--- config.mk ---
export PLATFORM = ihp-sg13g2
export DESIGN_NAME = sm_clk_ctrl
export DESIGN_NICKNAME = d
export VERILOG_FILES = /design/src/rtl/sm_clk_ctrl_pkg.sv /design/src/rtl/sm_clk_div.sv /design/src/rtl/sm_clk_ctrl.sv
export SDC_FILE = /design/constraint.sdc
export NUM_CORES = 1
export LEC_CHECK = 0
export ABC_AREA = 1
export BUFFER_PORTS_ARGS = -buffer_cell sg13g2_buf_2
export CORE_ASPECT_RATIO = 0.75
export CORE_MARGIN = 24
export CORE_UTILIZATION = 63
export CTS_CLUSTER_SIZE = 7
export DETAILED_ROUTE_END_ITERATION = 10
export PLACE_DENSITY = 0.8
export SYNTH_ARGS = -nofsm -noshare
export SYNTH_HDL_FRONTEND = slang
export SYNTH_SLANG_ARGS = --single-unit
--- constraint.sdc ---
create_clock -name clk -period 3.7 [get_ports clk]
set_input_delay 0.925 -clock clk [delete_from_list [all_inputs] [get_ports clk]]
set_output_delay 0.925 -clock clk [all_outputs]
set_load 0.05 [all_outputs]
--- src/rtl/sm_clk_ctrl_pkg.sv ---
// Shared widths, divider type and per-SM run state for the SM clock sequencer.
package sm_clk_ctrl_pkg;

  localparam int DIV_INT_W  = 16;
  localparam int DIV_FRAC_W = 8;
  // Accumulator must hold int==0 (2**DIV_INT_W) in fixed point, hence one extra bit.
  localparam int ACC_W      = DIV_INT_W + DIV_FRAC_W + 1;

  typedef struct packed {
    logic [DIV_INT_W-1:0]  int_part;
    logic [DIV_FRAC_W-1:0] frac;
  } clkdiv_t;

  typedef enum logic {SM_OFF = 1'b0, SM_RUN = 1'b1} sm_run_t;

  localparam clkdiv_t DIV_RESET = '{int_part: DIV_INT_W'(1), frac: '0};

  // One enabled cycle advances the phase by 1.0 in fixed point.
  localparam logic [ACC_W-1:0] ACC_STEP = ACC_W'(1) << DIV_FRAC_W;

  // Divider as a fixed-point value; int==0 becomes 2**DIV_INT_W via the top bit.
  function automatic logic [ACC_W-1:0] div_fixed(input clkdiv_t d);
    return {(d.int_part == '0), d.int_part, d.frac};
  endfunction

endpackage

--- src/rtl/sm_clk_div.sv ---
// Per-SM fractional clock divider: phase accumulator, divider register and tick flop.
module sm_clk_div
  import sm_clk_ctrl_pkg::*;
(
  input  logic    clk,
  input  logic    rst_n,
  input  logic    run,
  input  logic    load,
  input  clkdiv_t div,
  input  logic    phase_clr,
  input  logic    tick_suppress,
  output logic    tick
);

  clkdiv_t          div_q, div_d;
  logic [ACC_W-1:0] acc_q, acc_d;
  logic [ACC_W-1:0] acc_inc, dfix;
  logic             tick_q, tick_d;

  // Next phase/tick: a load or phase clear zeroes the phase; otherwise advance while running.
  // Suppression only masks the strobe so the cadence is unaffected.
  always_comb begin
    dfix    = div_fixed(div_q);
    acc_inc = acc_q + ACC_STEP;
    div_d   = div_q;
    acc_d   = acc_q;
    tick_d  = 1'b0;
    if (load) div_d = div;
    if (load || phase_clr) begin
      acc_d = '0;
    end else if (run) begin
      if (acc_inc >= dfix) begin
        tick_d = ~tick_suppress;
        acc_d  = acc_inc - dfix;
      end else begin
        acc_d  = acc_inc;
      end
    end
  end

  // Divider state registers.
  always_ff @(posedge clk or negedge rst_n) begin
    if (!rst_n) begin
      div_q  <= DIV_RESET;
      acc_q  <= '0;
      tick_q <= 1'b0;
    end else begin
      div_q  <= div_d;
      acc_q  <= acc_d;
      tick_q <= tick_d;
    end
  end

  assign tick = tick_q;

endmodule

--- src/rtl/sm_clk_ctrl.sv ---
// Block-level sequencer: enable register, divider-write decode, soft-reset strobes
// and one fractional divider per state machine.
module sm_clk_ctrl
  import sm_clk_ctrl_pkg::*;
#(
  parameter  int NUM_SM = 4,
  localparam int SEL_W  = (NUM_SM > 1) ? $clog2(NUM_SM) : 1
) (
  input  logic                  clk,
  input  logic                  rst_n,
  input  logic                  cfg_wr_en,
  input  logic [SEL_W-1:0]      cfg_sm_sel,
  input  logic [DIV_INT_W-1:0]  cfg_div_int,
  input  logic [DIV_FRAC_W-1:0] cfg_div_frac,
  input  logic                  ctrl_en_wr,
  input  logic [NUM_SM-1:0]     ctrl_en,
  input  logic [NUM_SM-1:0]     sm_restart,
  input  logic [NUM_SM-1:0]     clkdiv_restart,
  output logic [NUM_SM-1:0]     sm_tick,
  output logic [NUM_SM-1:0]     sm_rst,
  output logic [NUM_SM-1:0]     sm_enabled
);

  sm_run_t           run_q [NUM_SM];
  sm_run_t           run_d [NUM_SM];
  logic [NUM_SM-1:0] rst_q, rst_d;
  clkdiv_t           cfg_div;

  assign cfg_div = '{int_part: cfg_div_int, frac: cfg_div_frac};

  // Enable write replaces the whole run mask; otherwise each SM holds its state.
  always_comb begin
    for (int i = 0; i < NUM_SM; i++) begin
      run_d[i] = run_q[i];
      if (ctrl_en_wr) run_d[i] = ctrl_en[i] ? SM_RUN : SM_OFF;
    end
    rst_d = sm_restart;
  end

  // Run state and soft-reset strobe registers.
  always_ff @(posedge clk or negedge rst_n) begin
    if (!rst_n) begin
      for (int i = 0; i < NUM_SM; i++) run_q[i] <= SM_OFF;
      rst_q <= '0;
    end else begin
      for (int i = 0; i < NUM_SM; i++) run_q[i] <= run_d[i];
      rst_q <= rst_d;
    end
  end

  // Enabled mask is a direct view of the run state.
  always_comb begin
    for (int i = 0; i < NUM_SM; i++) sm_enabled[i] = (run_q[i] == SM_RUN);
  end

  assign sm_rst = rst_q;

  for (genvar g = 0; g < NUM_SM; g++) begin : g_div
    sm_clk_div u_div (
      .clk           (clk),
      .rst_n         (rst_n),
      .run           (run_q[g] == SM_RUN),
      .load          (cfg_wr_en && (cfg_sm_sel == SEL_W'(g))),
      .div           (cfg_div),
      .phase_clr     (clkdiv_restart[g]),
      .tick_suppress (sm_restart[g]),
      .tick          (sm_tick[g])
    );
  end

endmodule

* After elaboration in Yosys (flattened, before gate mapping)
Index checks and enable logic that the tools add are counted.
Cells by class: add/sub/neg operators 8, $mul 0, div/mod/pow operators 0, $lt $le $gt $ge 4, equality and inequality tests 3, shift operators 0, mux-type cells 28, bitwise gates (word level) 4, reduce and logical (&&, ||, !) cells 17
Operators by type and width (number):
- 2-to-1 mux 25 bit | 12
- adder 25 x 9 -> 25 bit (second input constant) | 4
- >= comparator 25 bit | 4
- subtractor 25 bit | 4
- logical NOT 16 bit | 4
- 2-to-1 mux 1 bit | 16
- nonzero test 2 bit | 4
- equality test 2 bit (second input constant) | 2
- logical AND 1 bit | 4
- logical OR 1 bit | 4
- NOT 1 bit | 4
- equality test 2 x 1 -> 1 bit (second input constant) | 1
- logical NOT 2 bit | 1
Word-level totals: flip-flop bits (word level) 208, bits in latches 0, RAM bits 0, memory bits (read-only) 0, bits of input ports 42, output and inout bits 12, logic and storage cells 85, memories 0

* Logic depth before layout (Yosys ltp)
Gate-level depths: netlist of the first run.
depth in word-level cells 5, gate-level depth with buffers 40, depth with buffers taken out 37

* By module
A second synthesis of the first run with hierarchy kept.
Second synthesis, totals: cells, all modules 2021, area total of the unflattened synthesis 26428.4 um^2
By module, submodules not included:
- sm_clk_div | times used 4, cells an instance 498, area each 6457.4 um^2
- sm_clk_ctrl | times used 1, cells an instance 29, area each 598.8 um^2

* Worst setup path before layout of the first run
Ideal clock, no wire load.
path type register -> register, from reg g_div[3].u_div.acc_q[8], to reg g_div[3].u_div.acc_q[1], setup time 124 ps, data arrival time 2561 ps, required time 3576 ps, setup slack 1015 ps, cell stages (with the launch flop) 39, path through dfrbpq_1 -> buf_16 -> nand2_2 -> nor2_2 -> inv_2 -> nor2_2 -> inv_2 -> nor2_2 -> inv_2 -> nor2_2 -> inv_2 -> nor2_2 -> inv_2 -> nor2_2 -> inv_2 -> nor2_2 -> inv_2 -> nor2_2 -> [... 3 more ...] -> nor2_2 -> inv_2 -> nor2_2 -> and2_2 -> buf_8 -> xnor2_1 -> nor2_2 -> nand2b_2 -> nor2_2 -> nand2_2 -> nand3_1 -> nand3_1 -> buf_8 -> nand2_2 -> buf_8 -> buf_16 -> nand3_1 -> a21oi_2
On the way: cells in the longest elaborated chain, start to end 5
RTL lines:
- start: declaration | RTL line sm_clk_div.sv:16 | logic [ACC_W-1:0] acc_q, acc_d;
- start signal: assignment | RTL line sm_clk_div.sv:45 | acc_q <= '0;
- start signal: assignment | RTL line sm_clk_div.sv:49 | acc_q <= acc_d;
- adder 25 x 9 -> 25 bit | RTL line sm_clk_div.sv:24 | acc_inc = acc_q + ACC_STEP;
- >= comparator 25 bit | RTL line sm_clk_div.sv:32 | if (acc_inc >= dfix) begin
- 2-to-1 mux 25 bit | RTL line sm_clk_div.sv:32
- 2-to-1 mux 25 bit | RTL line sm_clk_div.sv:31 | end else if (run) begin
- 2-to-1 mux 25 bit | RTL line sm_clk_div.sv:29 | if (load || phase_clr) begin
Every way passes these cells. The select of a mux whose other input is x is not followed. A chain may end at the register's enable or synchronous reset.

* Final worst setup path of the first run
from reg g_div[3].u_div.acc_q[8], to reg g_div[3].u_div.acc_q[6]
The elaborated chain is that of the path after synthesis.

==> summary.txt, run 1 <==
Status - finished, final reports clean
Worst-case clock buffer depth - 3
Die height - 226 µm
Ratio of cells with drive above 1 in the final layout - 10.6%
Reg-to-Reg End - g_div[3].u_div.acc_q[6]
Pwr Density - 222 mW/mm²
Root Buffer - buf_8
IO buf count - 53
Core Box Area - 0.0411 mm²
Max-cap check violation count - 0
Int Pwr - 4.97 mW
Final TNS setup - 0 ps
Metal2 wire length - 25200 µm
IO Count - 54
CTS buffer count - 39
R2R setup slack - 430 ps
Psw - 1.29 mW
Worst-Skew Late Latency - 300 ps
Synthesis-to-finish area growth - 6.55%
Placed Cells - 2164
CP max-delay cell - dfrbpq_1
Tap cells - 0
VDD IR max - 5550 µV
Initial antenna violation count - 0
Top cells by area, synth - dfrbpq_1 (38%), nand2_1 (14%), nand3_1 (7.1%)
Sw Share - 20.7%
Routed vias - 12900
Post-route cell area - 0.0283 mm²
Seq pwr share - 53.7%
CP max FO - 8
Final hold violation count - 0
Synth area leader - dfrbpq_1
Wire per inst - 22.2 µm
Final setup fails - 0
Hold Crit Class - reg2reg
DRT iter0 DRCs - 641
RSZ-0062 raised after global routing - no
Fmax achieved - 306 MHz
Top-count cell post-synth - nand2_1
Syn_area_per_cell - 12.7 µm²
Final RePlAce weighted congestion - 0.481
TritonCTS clock tree - done
Routed Antenna Nets - 0
CP endpoint kind - register
Via density - 5.84
Remaining DRCs - 0
First-pass GRT wire length - 78900 µm
Vias in the first global route - 12800
Synth cell types - 36
Pins over their fanout limit - 0
Slew Viols, Final - 0
Global-route usage over all layers - 9.98%
Worst slack, placed - 491 ps
Worst Setup EP - g_div[3].u_div.acc_q[6]
Final #Nets - 2247
Post-Route Skew - 10.5 ps
Worst Setup SP - g_div[3].u_div.acc_q[8]
Tcrit/Tclk final - 88.4%
Clk pwr share - 34.2%
Final Power - 6.27 mW
Worst slew margin - 73.7%
Combinational power share - 12.1%
WL final - 49000 µm
Hold-fix buffers, CTS - 0
Post-Layout Cell Count - 2206
Pre-Repair DR Iteration Count - 5
Mapped Cells - 2092
Leakage - 962 nW
Clk slew on worst S/H paths - 20 ps
Resized cells post-CTS - 0
Initial core utilization - 64.5%
Ys Warns - 1
Area post-placement - 0.0266 mm²
Antenna diodes - 0
Critical path type - reg2reg
Pin count of the biggest net entering global routing - 9
Die W - 285 µm
Die ar. - 0.0643 mm²
Util after Layout - 68.7%
Synth Register Bits - 208
Clock Sink Count - 208
RR Startpoint - g_div[3].u_div.acc_q[8]
Worst R2R Path Depth - 35
Synthesized area - 0.0265 mm²
Critical Path Start Type - register
Remaining Overflow, GRT - 0
Synth Flop Type - dfrbpq_1
Crit-path max cell delay - 240 ps
Detailed Place HPWL - 38600 µm
Post-CTS setup buffer count - 0
FP Rows - 46
Metal4 wire len - 1650 µm
CP arrival - 3430 ps
DR WL Metal3 - 22100 µm
Synth top cells by count - nand2_1 (521), inv_1 (267), dfrbpq_1 (208)
CP most frequent cell - nor2_2
Slew @ Worst Pin - 660 ps
Share of the synthesized area in the top cell type - 38.4%
Final worst slack - 428 ps
Sequential fraction of the synthesis area - 38.4%
H-tree levels - 3
Syn nets - 2134
Critical path data required time - 3860 ps
Tmin final - 3270 ps
Hold slack final - 289 ps
## per-layer routing
metal / vias up / share of wire [%] / track usage, %
Metal4: 6 / 3.4 / 0.0665
Metal5: - / 0.11 / 0
Metal1: 6844 / - / -
Metal2: 5722 / 51 / 23.9
Metal3: 309 / 45 / 16.6
## final cells by class
type	count	area [µm²]
Clock inverter	1	7.26
Timing Repair Buffer	166	1310
Multi-Input combinational cell	1504	13500
Fill cell	2064	12900
Sequential cell	208	10200
Inverter	286	1590
Clock buffer	41	1660
## cell usage in the layout, fill, tap and decap left out, drive strengths merged
master  count
nand4      18
and4        1
and2        8
a21oi      86
a21o        3
nand2     574
nor4       10
or2         4
mux2        4
nand3b      2
a22oi       3
nor3        6
nor2      260
nand2b     40
inv       287
nor2b      44
o21ai      84
dfrbpq    208
xor2       51
xnor2      99
nand3     207
buf       207
## registers in the layout, summed over array words and instances, names as in the netlist
name and count:
g_div.u_div.acc_q 100, g_div.u_div.dfix 96, g_div.u_div.tick 4, sm_enabled 4, sm_rst 4
## worst min path at each step
stage	startpoint	endpoint	slack (ps)	depth (start not counted)
after global placement	g_div[0].u_div.acc_q[4]	g_div[0].u_div.acc_q[4]	280	2
final	g_div[2].u_div.acc_q[11]	g_div[2].u_div.acc_q[11]	290	2
after detailed placement	g_div[0].u_div.acc_q[4]	g_div[0].u_div.acc_q[4]	280	2
after floorplan	g_div[0].u_div.acc_q[4]	g_div[0].u_div.acc_q[4]	260	2
after global routing	g_div[3].u_div.acc_q[15]	g_div[3].u_div.acc_q[15]	300	2
after CTS	g_div[0].u_div.acc_q[4]	g_div[0].u_div.acc_q[4]	290	2
## cell families after synthesis
kind of cell    Yosys count  synth area share [%]
flops                   208                  38.4
xor+xnor                150                  8.21
compound gates          176                  6.18
mux                       4                 0.274
simple gates           1174                  36.2
buf+inv                 380                  10.7
## critical path: cells and delay by family, from the launching register on
family                    cells  cell delay, ps
AOI/OAI and AO/OA             1              80
xor gates and xnor gates      1             170
buffers and inverters        12             800
DFF                           1             240
and+or+nand+nor              21            1870
## power by group through the flow
stage                     Sequential, mW  Combinational, mW  Clock (mW)
after floorplan                     3.34              0.579           0
after global placement              3.38              0.715           0
after detailed placement            3.39              0.742           0
after CTS                           3.37              0.751        2.15
after global routing                3.39              0.844        2.24
final                               3.37              0.760        2.14
Note: power is estimated with default switching activity, not from simulation.
==> run 2: changes to the inputs <==
--- a/config.mk
+++ b/config.mk
@@ -5,14 +5,13 @@
 export SDC_FILE = /design/constraint.sdc
 export NUM_CORES = 1
 export LEC_CHECK = 0
-export ABC_AREA = 1
 export BUFFER_PORTS_ARGS = -buffer_cell sg13g2_buf_2
 export CORE_ASPECT_RATIO = 0.75
 export CORE_MARGIN = 24
-export CORE_UTILIZATION = 63
+export CORE_UTILIZATION = 65
 export CTS_CLUSTER_SIZE = 7
 export DETAILED_ROUTE_END_ITERATION = 10
-export PLACE_DENSITY = 0.8
+export PLACE_DENSITY = 0.81
 export SYNTH_ARGS = -nofsm -noshare
 export SYNTH_HDL_FRONTEND = slang
 export SYNTH_SLANG_ARGS = --single-unit
==> summary.txt, run 2 <==
DRT iter0 DRCs - 1464 (+130%)
Placed Cells - 2619 (+21%)
CP most frequent cell - buf_1
CTS buffer count - 39 (unchanged)
Worst Min Path Start - g_div[1].u_div.dfix[8]
Fill cells - 2546 (+23%)
Final TNS setup - -48.2 ps (-48.2 ps)
Pin count of the biggest net entering global routing - 9 (unchanged)
CP endpoint kind - register
Worst Setup SP - g_div[3].u_div.acc_q[1]
Slew Viols, Final - 0 (unchanged)
Status - complete, but fails checks
Syn_area_per_cell - 12.9 µm² (+1.6%)
CP max-delay cell - nor4_2
Root Buffer - buf_8
Final hold violation count - 0 (unchanged)
Most common cell after layout, fill and taps aside - nor2_1
Final worst slack - -18.6 ps (-446 ps)
Max reg flops - 100 (unchanged)
Worst-case clock buffer depth - 3 (unchanged)
Mapped Cells - 2692 (+29%)
H-tree levels - 3 (unchanged)
Tmin final - 3720 ps (+446 ps)
Synthesis-to-finish area growth - 3.53%
Tap cells - 0 (unchanged)
Leakage - 1230 nW (+28%)
Ratio of cells with drive above 1 in the final layout - 7.73% (-2.8 points)
Remaining DRCs - 0 (unchanged)
Tcrit/Tclk final - 101% (+12 points)
Pins over their fanout limit - 0 (unchanged)
Share of the synthesized area in the top cell type - 29.4% (-9.0 points)
Global-route usage over all layers - 12.0% (+2.0 points)
Worst slew margin - 82.8% (+9.1 points)
Synth area leader - dfrbpq_1
Initial core utilization - 66.2% (+1.8 points)
VDD IR max - 3770 µV (-32%)
WL final - 74500 µm (+52%)
Commonest cells after routing, fill and taps aside - nor2_1 (296), o21ai_1 (270), buf_1 (258), nand2_1 (242), dfrbpq_1 (200)
Die W - 315 µm (+10%)
Top cells by area, synth - dfrbpq_1 (29%), o21ai_1 (7.1%), nor2_1 (6.3%)
RSZ-0062 raised after global routing - yes
Biggest register - g_div.u_div.acc_q
Hold slack final - 318 ps (+28.2 ps)
Die height - 248 µm (+9.9%)
Pre-Repair DR Iteration Count - 5 (unchanged)
Synth top cells by count - nor2_1 (302), o21ai_1 (270), nand2_1 (242)
Worst path bufs/invs - 10 (-2)
Detailed Place HPWL - 55500 µm (+44%)
CP max FO - 6 (-2)
Synth Register Bits - 208 (unchanged)
RR Startpoint - g_div[3].u_div.acc_q[1]
Antenna diodes - 0 (unchanged)
Hold-fix buffers, CTS - 0 (unchanged)
Fmax achieved - 269 MHz (-12%)
Die ar. - 0.0781 mm² (+21%)
Clk slew on worst S/H paths - 20 ps (about the same)
TritonCTS clock tree - done
Syn nets - 2734 (+28%)
Remaining Overflow, GRT - 0 (unchanged)
Synth cell types - 41 (+14%)
Pwr Density - 195 mW/mm² (-12%)
Via density - 6.97 (+19%)
Final #Nets - 2784 (+24%)
Crit-path max cell delay - 240 ps (about the same)
Failing checks - negative setup slack
IO buf count - 53 (unchanged)
Synth Flop Type - dfrbpq_1
Top-count cell post-synth - nor2_1
Initial antenna violation count - 0 (unchanged)
Ys Warns - 1 (unchanged)
Vias in the first global route - 17900 (+39%)
Core Box Area - 0.0524 mm² (+27%)
Critical path data required time - 3860 ps (about the same)
Final setup fails - 4 (+4)
Max-cap check violation count - 0 (unchanged)
Synthesized area - 0.0347 mm² (+31%)
CP arrival - 3880 ps (+450 ps)
Delay-heaviest family, CP - simple AND/OR/NAND/NOR gates
Hold Crit Class - reg2reg
Post-Route Skew - 10.4 ps (-0.197 ps)
IO Count - 54 (unchanged)
Clock Sink Count - 208 (unchanged)
FP Rows - 52 (+13%)
Routed vias - 19100 (+49%)
Final RePlAce weighted congestion - 0.528 (+9.7%)
Sequential fraction of the synthesis area - 29.4% (-9.0 points)
Wire per inst - 27.2 µm (+22%)
First-pass GRT wire length - 116000 µm (+47%)
Critical Path Start Type - register
Worst-Skew Late Latency - 300 ps (about the same)
Slew @ Worst Pin - 432 ps (-228 ps)
Post-Layout Cell Count - 2743 (+24%)
Critical path type - reg2reg
Routed Antenna Nets - 0 (unchanged)
[run 2: cell types whose count changed after synthesis, moves of 50 or more]
cell | previous run | this run
nand3_1 | 207 | 85
a221oi_1 | 0 | 62
nor3_1 | 5 | 76
nor2_2 | 54 | 4
nand2_1 | 521 | 242
buf_1 | 50 | 210
nor2_1 | 206 | 302
a21oi_1 | 81 | 189
mux2_1 | 4 | 88
inv_1 | 267 | 137
buf_2 | 8 | 68
o21ai_1 | 84 | 270
[run 2: worst min-delay path, cell delays in order, from the launching register on]
cell and delay [ps]:
dfrbpq_1 200, nand2_1 50, o21ai_1 40
[run 2: report_power, final]
| group | switching, mW | total, mW | internal (mW) |
|---|---|---|---|
| combinational | 0.815 | 1.35 | 0.532 |
| clock | 0.737 | 2.17 | 1.43 |
| sequential | 0.194 | 3.50 | 3.30 |
| total | 1.75 | 7.02 | 5.27 |
[run 2: cell type report]
| type | count | area, µm² | area share [%] |
|---|---|---|---|
| Clock buffer | 41 | 1660 | 4.63 |
| Inverter | 139 | 762 | 2.12 |
| Sequential cell | 208 | 10200 | 28.4 |
| Timing Repair Buffer | 353 | 2810 | 7.81 |
| Clock inverter | 1 | 7.26 | 0.0202 |
| Multi-Input combinational cell | 2001 | 20500 | 57.0 |
[run 2: path summary, 6_finish.rpt]
kind | end | cells after the start | slack (ps)
min in group asynchronous | g_div[3].u_div.acc_q[3] | 1 | 980
min reg2reg | g_div[1].u_div.dfix[8] | 2 | 320
max in group asynchronous | g_div[0].u_div.acc_q[7] | 5 | 1760
max | g_div[3].u_div.acc_q[22] | 29 | -20
min | g_div[1].u_div.dfix[8] | 2 | 320
max reg2reg | g_div[3].u_div.acc_q[22] | 29 | -20
[run 2: per-stage QoR]
step           utilization, %  instance area, µm²  worst slack, ps  power [mW]
6_report                 68.6               35900            -18.6        7.02
5_1_grt                  68.6               35900             -270        7.26
4_1_cts                  67.1               35100             15.2        6.95
3_5_place_dp             63.7               33400            -88.7        4.78
3_3_place_gp             63.7               33400              179        4.72
2_1_floorplan               -               34700              399        4.52
[run 2: layer usage]
layer   wire, µm  share of wire (%)  global-route usage, %
Metal2     34700                 47                   27.9
Metal5       179               0.24                      0
Metal4      5370                7.2                  0.617
Metal3     34300                 46                   20.2
[run 2: repair_timing]
action,in CTS,in global routing
resized for setup,1,63
setup buffers,10,75
endpoints found under the setup margin,20,92
pin swaps,5,59
[run 2: cells by family (layout without fill, tap and decap cells)]
family	Yosys count	in the layout	synth area share [%]
AOI/OAI and AO/OA	629	629	18.3
xor gates and xnor gates	187	187	7.83
buffers and inverters	483	534	11.9
DFF	208	208	29.4
muxes	88	88	4.60
and+or+nand+nor	1097	1097	27.9
